**src/rtl/fb_pixel_writer.sv**
```systemverilog
// fb_pixel_writer: FIFO-buffered, fixed-timing pixel writer for the QSPI framebuffer; define FB_WRITER_PIXEL_CTR_EN to add the frame pixel counter
module fb_pixel_writer #(
   parameter int FIFO_DEPTH       = 4,
   parameter int SETUP_CYCLES     = 1,
   parameter int STROBE_CYCLES    = 4,
   parameter int GAP_CYCLES       = 4,
   parameter int PIXELS_PER_FRAME = 76800
) (
   input  logic                                  clk,
   input  logic                                  rst,
   input  logic [3:0]                            pixel_in,
   input  logic                                  frame_start_in,
   input  logic                                  pixel_valid_in,
   output logic                                  pixel_ready_out,
   output logic [3:0]                            write_data_out,
   output logic                                  write_strobe_out,
   output logic                                  reset_write_ptr_out,
   input  logic                                  wrote_data_in,
   output logic                                  busy_out,
   output logic                                  link_error_out,
   output logic                                  frame_done_out,
   output logic [$clog2(PIXELS_PER_FRAME+1)-1:0] pixel_count_out
);
   localparam int AW   = $clog2(FIFO_DEPTH);
   localparam int TMAX = STROBE_CYCLES > GAP_CYCLES
                         ? (STROBE_CYCLES > SETUP_CYCLES ? STROBE_CYCLES : SETUP_CYCLES)
                         : (GAP_CYCLES > SETUP_CYCLES ? GAP_CYCLES : SETUP_CYCLES);
   localparam int TW   = $clog2(TMAX + 1);
   localparam logic [TW-1:0] SET_L = TW'(SETUP_CYCLES - 1);
   localparam logic [TW-1:0] STR_L = TW'(STROBE_CYCLES - 1);
   localparam logic [TW-1:0] GAP_L = TW'(GAP_CYCLES - 1);

   typedef enum logic [2:0] {IDLE, PTR_RST, PTR_GAP, SETUP, STROBE, GAP} state_t;

   state_t        state_q, state_d;
   logic [TW-1:0] tmr_q, tmr_d;
   logic [4:0]    mem_q [FIFO_DEPTH];
   logic [AW:0]   wr_q, wr_d, rd_q, rd_d;
   logic [4:0]    head;
   logic          full, empty, push, pop, tdone, first_gap, last_gap;
   logic [3:0]    data_q, data_d;
   logic          strobe_q, strobe_d, ptr_q, ptr_d, busy_q, busy_d, err_q, err_d;

   assign full            = (wr_q[AW] != rd_q[AW]) && (wr_q[AW-1:0] == rd_q[AW-1:0]);
   assign empty           = wr_q == rd_q;
   assign head            = mem_q[rd_q[AW-1:0]];
   assign push            = pixel_valid_in && !full;
   assign pop             = (state_q == IDLE) && !empty;
   assign wr_d            = wr_q + (AW+1)'(push);
   assign rd_d            = rd_q + (AW+1)'(pop);
   assign pixel_ready_out = !full;
   assign tdone           = tmr_q == '0;
   assign first_gap       = (state_q == GAP) && (tmr_q == GAP_L);
   assign last_gap        = (state_q == GAP) && tdone;

   // Pixel storage: {frame_start, pixel} per entry, no reset needed
   always_ff @(posedge clk) begin
      if (push) mem_q[wr_q[AW-1:0]] <= {frame_start_in, pixel_in};
   end

   // FSM state and shared phase timer
   always_ff @(posedge clk or posedge rst) begin
      if (rst) begin
         state_q <= IDLE;
         tmr_q   <= '0;
      end else begin
         state_q <= state_d;
         tmr_q   <= tmr_d;
      end
   end

   // Next state: each timed phase loads the timer for the phase it enters
   always_comb begin
      state_d = state_q;
      tmr_d   = tmr_q - TW'(1);
      case (state_q)
         IDLE: begin
            tmr_d = head[4] ? STR_L : SET_L;
            if (pop) state_d = head[4] ? PTR_RST : SETUP;
         end
         PTR_RST: if (tdone) begin state_d = PTR_GAP; tmr_d = GAP_L; end
         PTR_GAP: if (tdone) begin state_d = SETUP;   tmr_d = SET_L; end
         SETUP:   if (tdone) begin state_d = STROBE;  tmr_d = STR_L; end
         STROBE:  if (tdone) begin state_d = GAP;     tmr_d = GAP_L; end
         GAP:     if (tdone) state_d = IDLE;
         default: state_d = IDLE;
      endcase
   end

   // Outputs decoded from the next state so the registered lines line up with the FSM
   always_comb begin
      data_d   = pop ? head[3:0] : data_q;
      strobe_d = state_d == STROBE;
      ptr_d    = state_d == PTR_RST;
      busy_d   = (state_d != IDLE) || (wr_d != rd_d);
      err_d    = err_q || (first_gap && !wrote_data_in) || (last_gap && wrote_data_in);
   end

   // FIFO pointers and registered outputs
   always_ff @(posedge clk or posedge rst) begin
      if (rst) begin
         wr_q     <= '0;
         rd_q     <= '0;
         data_q   <= '0;
         strobe_q <= 1'b0;
         ptr_q    <= 1'b0;
         busy_q   <= 1'b0;
         err_q    <= 1'b0;
      end else begin
         wr_q     <= wr_d;
         rd_q     <= rd_d;
         data_q   <= data_d;
         strobe_q <= strobe_d;
         ptr_q    <= ptr_d;
         busy_q   <= busy_d;
         err_q    <= err_d;
      end
   end

   assign write_data_out      = data_q;
   assign write_strobe_out    = strobe_q;
   assign reset_write_ptr_out = ptr_q;
   assign busy_out            = busy_q;
   assign link_error_out      = err_q;

`ifdef FB_WRITER_PIXEL_CTR_EN
   localparam int CW = $clog2(PIXELS_PER_FRAME + 1);
   logic          fs_q, done_q;
   logic [CW-1:0] cnt_q, cnt_inc;

   assign cnt_inc = fs_q ? CW'(1) : cnt_q + CW'(1);

   // Count finished pixels; reaching the frame size wraps to 0 with a one-cycle done pulse
   always_ff @(posedge clk or posedge rst) begin
      if (rst) begin
         fs_q   <= 1'b0;
         done_q <= 1'b0;
         cnt_q  <= '0;
      end else begin
         if (pop) fs_q <= head[4];
         done_q <= last_gap && (cnt_inc == CW'(PIXELS_PER_FRAME));
         if (last_gap) cnt_q <= (cnt_inc == CW'(PIXELS_PER_FRAME)) ? '0 : cnt_inc;
      end
   end

   assign pixel_count_out = cnt_q;
   assign frame_done_out  = done_q;
`else
   assign pixel_count_out = '0;
   assign frame_done_out  = 1'b0;
`endif
endmodule

```
**config.mk**
```make
export PLATFORM = asap7
export DESIGN_NAME = fb_pixel_writer
export DESIGN_NICKNAME = d
export VERILOG_FILES = /design/src/rtl/fb_pixel_writer.sv
export SDC_FILE = /design/constraint.sdc
export NUM_CORES = 1
export LEC_CHECK = 0
export BUFFER_PORTS_ARGS = -buffer_cell BUFx2_ASAP7_75t_R
export CORE_UTILIZATION = 45
export CORNER = TC
export CTS_CLUSTER_DIAMETER = 50
export CTS_CLUSTER_SIZE = 10
export DETAILED_ROUTE_END_ITERATION = 6
export GPL_ROUTABILITY_DRIVEN = 0
export GPL_TIMING_DRIVEN = 0
export HOLD_SLACK_MARGIN = 8.0
export PLACE_DENSITY = 0.66
export SYNTH_ARGS = -nofsm -noshare
export SYNTH_HDL_FRONTEND = slang
export SYNTH_SLANG_ARGS = --single-unit
export TNS_END_PERCENT = 5
```
**constraint.sdc**
```tcl
# times in ps, capacitances in fF
create_clock -name clk -period 440 [get_ports clk]
set_input_delay 88 -clock clk [delete_from_list [all_inputs] [get_ports clk]]
set_output_delay 88 -clock clk [all_outputs]
set_load 2 [all_outputs]
```
## After elaboration in Yosys (flattened, before gate mapping)

Memory sizes are Yosys's and may differ from the RTL's.
Cells that the tools add are included.

- Register bits: 20
- Bits in writable memories: 20
- Input port bits: 9
- Output and inout port bits: 27
- Word-level logic and storage cells: 56
- Memories: 1

- Add/sub/neg operators: 3
- Equal/unequal tests: 12
- Mux-type cells: 14
- Reductions and logical operators: 17

Memories:

| memory | words | bits a word | read ports | clocked after Yosys merged registers in | write ports | line | source |
|---|---|---|---|---|---|---|---|
| mem_q | 4 | 5 | 1 | 0 | 1 | 37 | `logic [4:0] mem_q [FIFO_DEPTH];` |

Operators with widths:

| cell | count |
|---|---|
| $mux W3 | 8 |
| $pmux W3 S6 | 1 |
| $eq A3 B2 Y1 const B | 3 |
| $eq A3 B3 Y1 const B | 3 |
| $pmux W3 S3 | 1 |
| $logic_and A1 B1 Y1 | 7 |
| $add A3 B1 Y3 | 2 |
| $eq A3 B1 Y1 const B | 2 |
| $logic_not A3 Y1 | 2 |
| $mux W2 | 2 |
| $eq A3 B3 Y1 | 1 |
| $logic_not A1 Y1 | 3 |
| $logic_or A1 B1 Y1 | 3 |
| $ne A3 B3 Y1 | 1 |
| $reduce_bool A3 Y1 | 1 |
| $reduce_or A3 Y1 | 1 |
| $sub A3 B1 Y3 const B | 1 |
| $eq A2 B2 Y1 | 1 |
| $mux W1 | 2 |
| $ne A1 B1 Y1 | 1 |

## Longest topological paths before layout

Gate-level depths: netlist of run 1.

- Depth in word-level cells: 7
- Depth in mapped cells: 8
- Mapped depth without buffers: 5

## Worst setup path after synthesis of run 1

No wires, ideal clock.

- Kind: reg2reg
- Start: register rd_q[0]
- End: register ptr_q, in the netlist reset_write_ptr_out
- Library setup time: 8.5 ps
- Arrival: 274.0 ps
- Data required time: 431.5 ps
- Setup slack: 157.5 ps
- Stages on the path, launching flop included: 8
- Buffers on the path: 2
- Period minus slack after synthesis: 282.5 ps
- Cells stage by stage: DFFASRHQNx1 BUFx3 XNOR2x2 AND5x1 OAI21x1 OA211x2 BUFx3 OA211x2

- Word-level cells in the longest chain between the ends: 6
- Elaborated cells between the ends (all ways): 8
- Those cells by class: eq/ne (2); mux (3); reduce/logical (2); memory (1)

RTL lines:

| what | line | source |
|---|---|---|
| start: declaration | 38 | `logic [AW:0] wr_q, wr_d, rd_q, rd_d;` |
| start signal: assignment | 111 | `rd_q <= rd_d;` |
| $eq A3 B3 Y1 | 45 | `assign empty = wr_q == rd_q;` |
| $logic_not A1 Y1 | 48 | `assign pop = (state_q == IDLE) && !empty;` |
| $logic_and A1 B1 Y1 | 48 |  |
| $mux W3 | 79 | `if (pop) state_d = head[4] ? PTR_RST : SETUP;` |
| $pmux W3 S6 | 76 | `case (state_q)` |
| net state_d[0] | 35 | `state_t state_q, state_d;` |
| $eq A3 B1 Y1 | 94 | `ptr_d = state_d == PTR_RST;` |
| net ptr_d | 42 | `logic strobe_q, strobe_d, ptr_q, ptr_d, busy_q, busy_d, err_q, err_d;` |
| end signal: assignment | 114 | `ptr_q <= ptr_d;` |
| end: declaration | 42 |  |

The timed path passes the listed nets, and every way through them passes these cells.
A chain may end at the register's enable or synchronous reset.

## Worst setup path in the final report of run 1

- Start: register wr_q[1]
- End: output port pixel_ready_out

- Word-level cells in the longest chain between the ends: 3

RTL lines:

| what | line | source |
|---|---|---|
| start: declaration | 38 |  |
| start signal: assignment | 110 | `wr_q <= wr_d;` |
| $eq A2 B2 Y1 | 44 | `assign full = (wr_q[AW] != rd_q[AW]) && (wr_q[AW-1:0] == rd_q[AW-1:0]);` |
| $logic_and A1 B1 Y1 | 44 |  |
| $logic_not A1 Y1 | 51 | `assign pixel_ready_out = !full;` |
| end: declaration | 14 | `output logic pixel_ready_out,` |

No other way between the ends.

==> reports/metrics.cfg, run 1 <==
[outcome]
status=finished clean

[place]
dpl.hpwl_um=392.2
io_buffer_count=17
placed_cell_area_um2=36.44

[die]
fp.coreArea_um2=67.80
die-width_um=10.42
die-area_um2=108.5
initial_core_util_pct=47.01
die_y_um=10.42
io_pins=36
std_cell_rows=30

[global_route]
grt_pass1_wl_um=862
grtUsageTotal_pct=6.100
grt_max_degree=21
grt-ovfl-total=0
grt_pass1_vias=1926

[yosys]
synth.top_cells.by_area=DFFASRHQNx1 24%, DFFHQNx1 18%, AO21x1 6.9%, NOR2x1 5.8%, BUFx2 5.3%
seq_area_frac_synth_pct=42.09
netlist_instances=239
synthTopCellsByCount=27 x INVx1, 25 x AO21x1, 23 x BUFx2
yosysUniqueCellTypes=32
ys_ff_latch=40
yosys.area.top_type=DFFASRHQNx1
synth_top_flop_cell=DFFHQNx1
synthesis.area_um2=31.87
synth_area_per_cell_um2=0.1334
synth.most_common_cell=INVx1
yosysTopAreaCellShare_pct=23.79
synthArstFlopShare_pct=50.00
yosysWarnings=1

[route]
dr.pass1.iters=2
drt-vias-per-instance=5.733
wl_um=522
avgRoutedWirePerCell_um=1.450
remaining_drc_errors=0
drtAntennaViolNets=0
drt_iter0_drc=54
vias=2064

[layout]
multiInputGateArea_um2=14.49
drive_gt1_share_pct=32.67
diodes=0
design_area_um2=37.38
syn2layout_area_growth_pct=17.29
seqCellArea_um2=13.41
fillers=396
final_nets=308

[sta]
slew_headroom_pct=46.66
finClkSkew_ps=6.343
setup_viol=0
rsz0062_at_grt=false
worst_pin_slew_ps=170.7
hold_viol_final=0
fmax_mhz=3101
min_period_ps=322.4
finalCritPeriodShare_pct=73.28
drv_slew=0
setup_tns_ps=0

[setup_path]
r2r_cells=8
critPathRequiredTime_ps=352
end_kind=primary output
path_cells=BUFx6f > XOR2x2 > OR3x1 > BUFx2
rr_endpoint=mem_q[2][4]
path_max_fanout=10
ff2ff_setup_slack_ps=137
rr_startpoint=wr_q[1]
cp_top_family=flip-flops
cp_slowest_cell=DFFASRHQNx1
arrival_ps=234
crit_buf_inv=2
slowest_delay_ps=67
critPathLaunchType=register
critPathKind=reg2out

[run]
maxCapViolCount=0

[hold_path]
hold_depth=2
hold_class=in2reg
min_to=mem_q[2][3]
min_from=pixel_in[3]

[clocking]
path_clk_slew_ps=40
cts_inserted_buffers=5
cts_tree=built
post_cts_resized=0
root_buffer=BUFx2
clock_path_buffers=2
clock-sinks=40
clkLatencyLatePin_ps=54
cts_setup_buffers=0
cts_htree_levels=2
cts_hold_buf=0

[pwr]
p_leak_nw=26.88
total_power_uw=711.7
p_per_area_mw_per_mm2=19040
ir_worst_vdd_mv=5.171

## report_power, final
group          internal, mW  total, mW  switching, mW
sequential            0.197      0.231         0.0337
clock                0.0372     0.0735         0.0362
combinational         0.212      0.407          0.196
total                 0.446      0.712          0.266
## stage by stage
stage	hold WS, ps	setup WS [ps]	utilization, %	std cells
after floorplan	63.34	157.5	-	275
after global placement	64.76	145.4	53.74	352
after detailed placement	65.27	143.5	53.74	352
after CTS	50.92	115.5	55.14	360
after global routing	48.63	109.3	55.14	360
final	51.93	117.6	55.14	360
## routing by layer
| metal | wire, um | track usage (%) | share of wire [%] |
|---|---|---|---|
| M2 | 213 | 13.78 | 41 |
| M3 | 255 | 11.90 | 49 |
| M4 | 35 | 2.291 | 6.7 |
| M5 | 18 | 1.883 | 3.4 |
| M6 | 0 | 0 | 0 |
| M7 | 0 | 0 | 0 |
## area by class of cell
type                    count  area share, %
well taps                  60          4.680
clock inverters             1         0.1950
tie cells                  38          4.446
multi-input cells         138          38.77
repair buffers             17          3.315
inverters                  27          3.159
plain buffers              32          7.215
flip-flops and latches     40          35.88
clock buffers               7          2.340
## cells in the final DEF, fill, tap and decap left out, types with 4 or more instances in the layout
| master | instances |
|---|---|
| NOR2x1 | 21 |
| AO21x1 | 25 |
| OR3x1 | 9 |
| BUFx3 | 4 |
| INVx1 | 27 |
| XOR2x2 | 6 |
| DFFHQNx1 | 20 |
| OA211x2 | 12 |
| BUFx2 | 46 |
| TIELOx1 | 18 |
| TIEHIx1 | 20 |
| AND3x1 | 10 |
| NAND2x1 | 17 |
| OA21x2 | 10 |
| XNOR2x2 | 8 |
| DFFASRHQNx1 | 20 |
## cell families (layout without fill, tap and decap cells)
family                 after synthesis  count (layout)  share of synthesized area [%]
buffers and inverters               59              84                          12.17
other                                2              38                         0.2745
XOR/XNOR                            15              15                          7.594
flip-flops                          40              40                          42.09
AO/OA/AOI/OAI                       56              56                          18.85
AND/OR/NAND/NOR                     67              67                          19.03
## sequential cells by signal (all words and copies together) (netlist names)
register	cells
tmr_q	3
wr_q	3
reset_write_ptr_out	1
state_q	3
write_data_out	4
write_strobe_out	1
mem_q	20
link_error_out	1
busy_out	1
rd_q	3
## worst max path at each step
stage / cells after the start / end / slack (ps) / startpoint
after detailed placement: 7 / reset_write_ptr_out / 143 / rd_q[0]
after global routing: 4 / pixel_ready_out / 109 / rd_q[1]
after global placement: 7 / reset_write_ptr_out / 145 / rd_q[0]
after floorplan: 7 / reset_write_ptr_out / 158 / rd_q[0]
final: 4 / pixel_ready_out / 118 / wr_q[1]
after CTS: 4 / pixel_ready_out / 115 / wr_q[1]
No activity file was read; power rests on OpenSTA's default activity.
==> run 2, diff against run 1 <==
- ABC_AREA: unset -> 1
- PLACE_DENSITY: 0.66 -> 0.68
- clock period: 440 -> 295 ps (I/O delays scaled with it)
==> reports/metrics.cfg, run 2 <==
[outcome]
status=finished with violations  ; was finished clean
violations=setup timing

[hold_path]
min_to=mem_q[1][0]  ; was mem_q[2][3]
hold_class=in2reg  ; unchanged
hold_depth=2  ; unchanged
min_from=pixel_in[0]  ; was pixel_in[3]

[yosys]
synthArstFlopShare_pct=50.00  ; unchanged
yosysUniqueCellTypes=30  ; was 32
synthesis.area_um2=31.99  ; was 31.87 um2
netlist_instances=235  ; was 239
yosysTopAreaCellShare_pct=23.70  ; was 23.79%
seq_area_frac_synth_pct=41.93  ; was 42.09%
yosys.area.top_type=DFFASRHQNx1  ; unchanged
ys_ff_latch=40  ; unchanged
synth.top_cells.by_area=DFFASRHQNx1 24%, DFFHQNx1 18%, NOR2x1 8.5%, AO21x1 7.7%, NAND2x1 5.2%  ; was DFFASRHQNx1 24%, DFFHQNx1 18%, AO21x1 6.9%, NOR2x1 5.8%, BUFx2 5.3%
synth_area_per_cell_um2=0.1361  ; was 0.1334 um2
synthTopCellsByCount=31 x NOR2x1, 28 x AO21x1, 26 x INVx1  ; was 27 x INVx1, 25 x AO21x1, 23 x BUFx2
synth_top_flop_cell=DFFHQNx1  ; unchanged
yosysWarnings=1  ; unchanged
synth.most_common_cell=NOR2x1  ; was INVx1

[clocking]
cts_htree_levels=2  ; unchanged
clock-sinks=40  ; unchanged
path_clk_slew_ps=45  ; was 40 ps
root_buffer=BUFx2  ; unchanged
cts_tree=built  ; unchanged
clkLatencyLatePin_ps=58  ; was 54 ps
clock_path_buffers=2  ; unchanged
cts_inserted_buffers=5  ; unchanged

[layout]
diodes=0  ; unchanged
final_nets=324  ; was 308
syn2layout_area_growth_pct=23.61  ; was 17.29%
largest_register_ffs=20  ; unchanged
final_cell_mix=40 x BUFx2, 29 x NOR2x1, 28 x AO21x1  ; was 46 x BUFx2, 27 x INVx1, 25 x AO21x1
final_common_cell=BUFx2  ; unchanged
utilization_pct=58.32  ; was 55.14%
fillers=391  ; was 396
drive_gt1_share_pct=32.28  ; was 32.67%

[setup_path]
critPathLaunchType=register  ; unchanged
critPathRequiredTime_ps=339  ; was 352 ps
cp_slowest_cell=DFFASRHQNx1  ; unchanged
r2r_cells=7  ; was 8
ff2ff_setup_slack_ps=-1  ; was 137 ps
end_kind=register  ; was primary output
crit_top_cell=XOR2x1
arrival_ps=340  ; was 234 ps
slowest_delay_ps=87  ; was 67 ps
rr_startpoint=rd_q[0]  ; was wr_q[1]
path_cells=XOR2x1 > NOR2x2 > AOI21x1 > NAND3x1 > XNOR2x2 > XOR2x1 > NAND2x2  ; was BUFx6f > XOR2x2 > OR3x1 > BUFx2
rr_endpoint=busy_out  ; was mem_q[2][4]
critPathKind=reg2reg  ; was reg2out
path_max_fanout=5  ; was 10
cp-startpoint=rd_q[0]  ; was wr_q[1]

[sta]
rsz0062_at_grt=true  ; was false
setup_viol=1  ; was 0
drv_slew=0  ; unchanged
fmax_mhz=3378
hold_viol_final=0  ; unchanged
worst_pin_slew_ps=176.2  ; was 170.7 ps
min_period_ps=296.1
finalCritPeriodShare_pct=100.4
finClkSkew_ps=7.989  ; was 6.343 ps
slew_headroom_pct=44.93  ; was 46.66%
layout_setup_ws_ps=-1.077  ; was 117.6 ps

[route]
route.m4.wl_um=33  ; was 35 um
wl_m3_um=241  ; was 255 um
drtAntennaViolNets=0  ; unchanged
wl_um=496  ; was 522 um
remaining_drc_errors=0  ; unchanged
wl_m2_um=203  ; was 213 um
drt-vias-per-instance=5.247  ; was 5.733
vias=1973  ; was 2064
avgRoutedWirePerCell_um=1.319  ; was 1.450 um
drt_iter0_drc=59  ; was 54
dr.pass1.iters=3  ; was 2

[die]
io_pins=36  ; unchanged
die-area_um2=108.8  ; was 108.5 um2
initial_core_util_pct=47.18  ; was 47.01%
fp.coreArea_um2=67.80  ; unchanged
std_cell_rows=30  ; unchanged
die_y_um=10.43  ; was 10.42 um
die-width_um=10.43  ; was 10.42 um

[place]
dpl.hpwl_um=360.9  ; was 392.2 um
pre_cts_slack_ps=-19.69  ; was 143.5 ps
io_buffer_count=17  ; unchanged

[global_route]
grt-ovfl-total=0  ; unchanged
grt_pass1_vias=1848  ; was 1926
grt_max_degree=21  ; unchanged
grt_pass1_wl_um=836  ; was 862 um
grtUsageTotal_pct=5.976  ; was 6.100%

[run]
maxCapViolCount=0  ; unchanged

[pwr]
ir_worst_vdd_mv=7.570  ; was 5.171 mV
total_power_mw=1.153  ; was 711.7 uW
p_leak_nw=28.59  ; was 26.88 nW
p_per_area_mw_per_mm2=29160  ; was 19040 mW/mm2

-- run 2: critical path, delay by kind of cell, from the launching register on --
family | cells | cell delay, ps
AOI/OAI and AO/OA | 1 | 22
DFF | 1 | 87
xor gates and xnor gates | 3 | 112
and+or+nand+nor | 3 | 62
-- run 2: power breakdown --
group / internal (mW) / switching (mW) / total (mW)
Sequential: 0.291 / 0.0619 / 0.353
Clock: 0.0547 / 0.0591 / 0.114
Combinational: 0.334 / 0.352 / 0.686
Total: 0.680 / 0.473 / 1.15
-- run 2: timing repair --
action | 4_1_cts | 5_1_grt
resized for setup | 0 | 7
endpoints found under the hold margin | 0 | 0
setup buffers | 15 | 5
pin swaps | 3 | 12
hold buffers | 0 | 0
endpoints found under the setup margin | 2 | 7
-- run 2: per-layer routing --
layer / vias up / track usage, % / part of all wire [%]
M1: 839 / - / -
M6: 0 / 0 / 0
M5: 0 / 2.114 / 3.6
M3: 67 / 11.79 / 49
M2: 1047 / 12.79 / 41
M4: 20 / 2.550 / 6.7
M7: - / 0 / 0
-- run 2: how the worst max path moves through the flow --
stage and to:
3_5_place_dp busy_out, 6_report busy_out, 3_3_place_gp busy_out, 4_1_cts busy_out, 5_1_grt busy_out, 2_1_floorplan busy_out
-- run 2: final cells by class --
cell class                      count  area, um2  share of cell area (%)
Clock buffer                        6     0.8019                   2.028
Timing Repair Buffer               37      3.062                   7.743
Clock inverter                      2     0.1895                  0.4794
Buffer                             27      2.435                   6.158
Inverter                           29      1.341                   3.392
Multi-Input combinational cell    137      14.89                   37.65
Sequential cell                    40      13.41                   33.92
Tap cell                           60      1.750                   4.425
Tie cell                           38      1.662                   4.204
-- run 2: cells by family (layout without fill, tap and decap cells) --
kind of cell           count (synthesis)  in the layout  share of synthesized area (%)
buffers and inverters                 56            101                          11.62
other                                  2             38                         0.2735
AO/OA/AOI/OAI                         55             55                          17.55
AND/OR/NAND/NOR                       70             70                          22.47
XOR/XNOR                              12             12                          6.153
flip-flops                            40             40                          41.93
-- run 2: per-stage QoR --
stage	area, um2	std cells	setup TNS (ps)	hold slack (ps)
2_1_floorplan	33.56	271	0	53.49
3_3_place_gp	36.55	348	-19.42	55.08
3_5_place_dp	36.55	348	-19.69	55.70
4_1_cts	38.91	371	-1.856	18.42
5_1_grt	39.54	376	-11.99	15.83
6_report	39.54	376	-1.077	18.81
==> run 3, diff against run 2 <==
- BUFFER_PORTS_ARGS: -buffer_cell BUFx2_ASAP7_75t_R -> unset
- DONT_BUFFER_PORTS: unset -> 1
- PLACE_DENSITY: 0.68 -> 0.63
- SKIP_CTS_REPAIR_TIMING: unset -> 1
==> reports/metrics.cfg, run 3 (synthesis gave the netlist of run 2 again) <==
[layout]
drive_gt1_share_pct=26.19  ; was 32.28%
fillers=406  ; was 391
seqCellArea_um2=13.41  ; unchanged
design_area_um2=37.57  ; was 39.54 um2
utilization_pct=55.42  ; was 58.32%
final_cell_mix=32 x BUFx2, 31 x NOR2x1, 28 x AO21x1  ; was 40 x BUFx2, 29 x NOR2x1, 28 x AO21x1
final_common_cell=BUFx2  ; unchanged
diodes=0  ; unchanged
final_nets=302  ; was 324
syn2layout_area_growth_pct=17.46  ; was 23.61%
multiInputGateArea_um2=14.77  ; was 14.89 um2
largest_register_ffs=20  ; unchanged

[sta]
rsz0062_at_grt=true  ; unchanged
setup_viol=1  ; unchanged
finalCritPeriodShare_pct=101.3  ; was 100.4%
fmax_mhz=3347  ; was 3378 MHz
layout_setup_ws_ps=-3.777  ; was -1.077 ps
drv_slew=0  ; unchanged
worst_pin_slew_ps=172.6  ; was 176.2 ps
fin_hold_ws_ps=19.24  ; was 18.81 ps
min_period_ps=298.8  ; was 296.1 ps
finClkSkew_ps=7.062  ; was 7.989 ps
slew_headroom_pct=46.05  ; was 44.93%
hold_viol_final=0  ; unchanged

[route]
wl_m3_um=221  ; was 241 um
drtAntennaViolNets=0  ; unchanged
wl_m2_um=211  ; was 203 um
dr.pass1.iters=3  ; unchanged
avgRoutedWirePerCell_um=1.356  ; was 1.319 um
vias=1924  ; was 1973
route.m4.wl_um=29  ; was 33 um
drt-vias-per-instance=5.435  ; was 5.247
wl_um=480  ; was 496 um
drt_iter0_drc=13  ; was 59
remaining_drc_errors=0  ; unchanged

[hold_path]
hold_depth=2  ; unchanged
hold_class=in2reg  ; unchanged
min_to=mem_q[2][1]  ; was mem_q[1][0]
min_from=pixel_in[1]  ; was pixel_in[0]

[clocking]
cts_inserted_buffers=5  ; unchanged
path_clk_slew_ps=44  ; was 45 ps
clkLatencyLatePin_ps=57  ; was 58 ps
root_buffer=BUFx2  ; unchanged
cts_htree_levels=2  ; unchanged
clock-sinks=40  ; unchanged
clock_path_buffers=2  ; unchanged
cts_tree=built  ; unchanged

[die]
io_pins=36  ; unchanged
std_cell_rows=30  ; unchanged
die-width_um=10.43  ; unchanged
fp.coreArea_um2=67.80  ; unchanged
initial_core_util_pct=47.18  ; unchanged
die-area_um2=108.8  ; unchanged
die_y_um=10.43  ; unchanged

[outcome]
violations=setup timing  ; unchanged
status=finished with violations  ; unchanged

[global_route]
m3_usage_pct=10.20  ; was 11.79%
m4_usage_pct=2.661  ; was 2.550%
use_m2_pct=12.88  ; was 12.79%
grt-ovfl-total=0  ; unchanged
grt_pass1_vias=1732  ; was 1848
busiest_layer=M2  ; unchanged
grt_max_degree=21  ; unchanged
grtUsageTotal_pct=5.676  ; was 5.976%
grt_pass1_wl_um=788  ; was 836 um

[run]
maxCapViolCount=0  ; unchanged

[pwr]
clockPowerShare_pct=10.5  ; was 9.9%
p_int_uw=631.2  ; was 679.8 uW
swShare_pct=41.75  ; was 41.03%
switchingPower_uw=452.5  ; was 473.1 uW
total_power_mw=1.084  ; was 1.153 mW
ir_worst_vdd_mv=6.043  ; was 7.570 mV
p_per_area_mw_per_mm2=28840  ; was 29160 mW/mm2
p_leak_nw=26.08  ; was 28.59 nW
comb_power_share_pct=56.9  ; was 59.5%
seqPwrFrac_pct=32.6  ; was 30.6%

[setup_path]
end_kind=register  ; unchanged
crit_top_cell=XNOR2x2  ; was XOR2x1
rr_endpoint=busy_out  ; unchanged
arrival_ps=339  ; was 340 ps
path_cells=XNOR2x2 > INVx1 > AOI21x1 > NAND3x1 > XNOR2x2 > XOR2x1 > NAND2x2  ; was XOR2x1 > NOR2x2 > AOI21x1 > NAND3x1 > XNOR2x2 > XOR2x1 > NAND2x2
critPathLaunchType=register  ; unchanged
path_max_fanout=4  ; was 5
r2r_cells=7  ; unchanged
slowest_delay_ps=69  ; was 87 ps
cp_slowest_cell=DFFASRHQNx1  ; unchanged
rr_startpoint=wr_q[2]  ; was rd_q[0]
critPathKind=reg2reg  ; unchanged
critPathRequiredTime_ps=335  ; was 339 ps
ff2ff_setup_slack_ps=-4  ; was -1 ps

[place]
placed_cell_area_um2=35.31  ; was 36.55 um2
dpl.hpwl_um=360.6  ; was 360.9 um
io_buffer_count=0  ; was 17

run 3: worst max-delay path: cells and delay by family (launching register included):
family                    cells  cell delay (ps)
and+or+nand+nor               2               46
buffers and inverters         1               23
xor gates and xnor gates      3              117
AOI/OAI and AO/OA             1               27
DFF                           1               69
run 3: stage by stage:
step | setup TNS [ps] | cells | worst slack, ps
4_1_cts | -26.68 | 339 | -26.68
3_3_place_gp | -20.97 | 331 | -20.97
5_1_grt | -24.80 | 354 | -13.16
2_1_floorplan | 0 | 271 | 1.944
6_report | -3.777 | 354 | -3.777
3_5_place_dp | -21.27 | 331 | -21.27
run 3: layout make-up:
type	instances	share of cell area [%]
inverters	29	3.609
multi-input cells	137	39.31
plain buffers	27	6.403
well taps	60	4.657
repair buffers	15	3.260
flip-flops and latches	40	35.70
tie cells	38	4.424
clock inverters	2	0.5045
clock buffers	6	2.134
run 3: worst max-delay path by stage:
stage	start	to
finish	wr_q[2]	busy_out
floorplan	state_q[1]	busy_out
global placement	state_q[1]	busy_out
detailed placement	state_q[1]	busy_out
global route	rd_q[0]	busy_out
CTS	state_q[1]	busy_out
run 3: power groups by stage:
stage	Sequential [mW]	Combinational [mW]	Clock [mW]
final	0.353	0.617	0.114
after detailed placement	0.362	0.588	0
after global placement	0.363	0.584	0
after CTS	0.355	0.590	0.116
after floorplan	0.356	0.546	0
after global routing	0.359	0.647	0.120
run 3: per-layer routing:
metal | up-vias | part of all wire [%]
M5 | 0 | 3.8
M2 | 1039 | 44
M4 | 21 | 6.0
M1 | 798 | -
M3 | 66 | 46
M7 | - | 0
M6 | 0 | 0
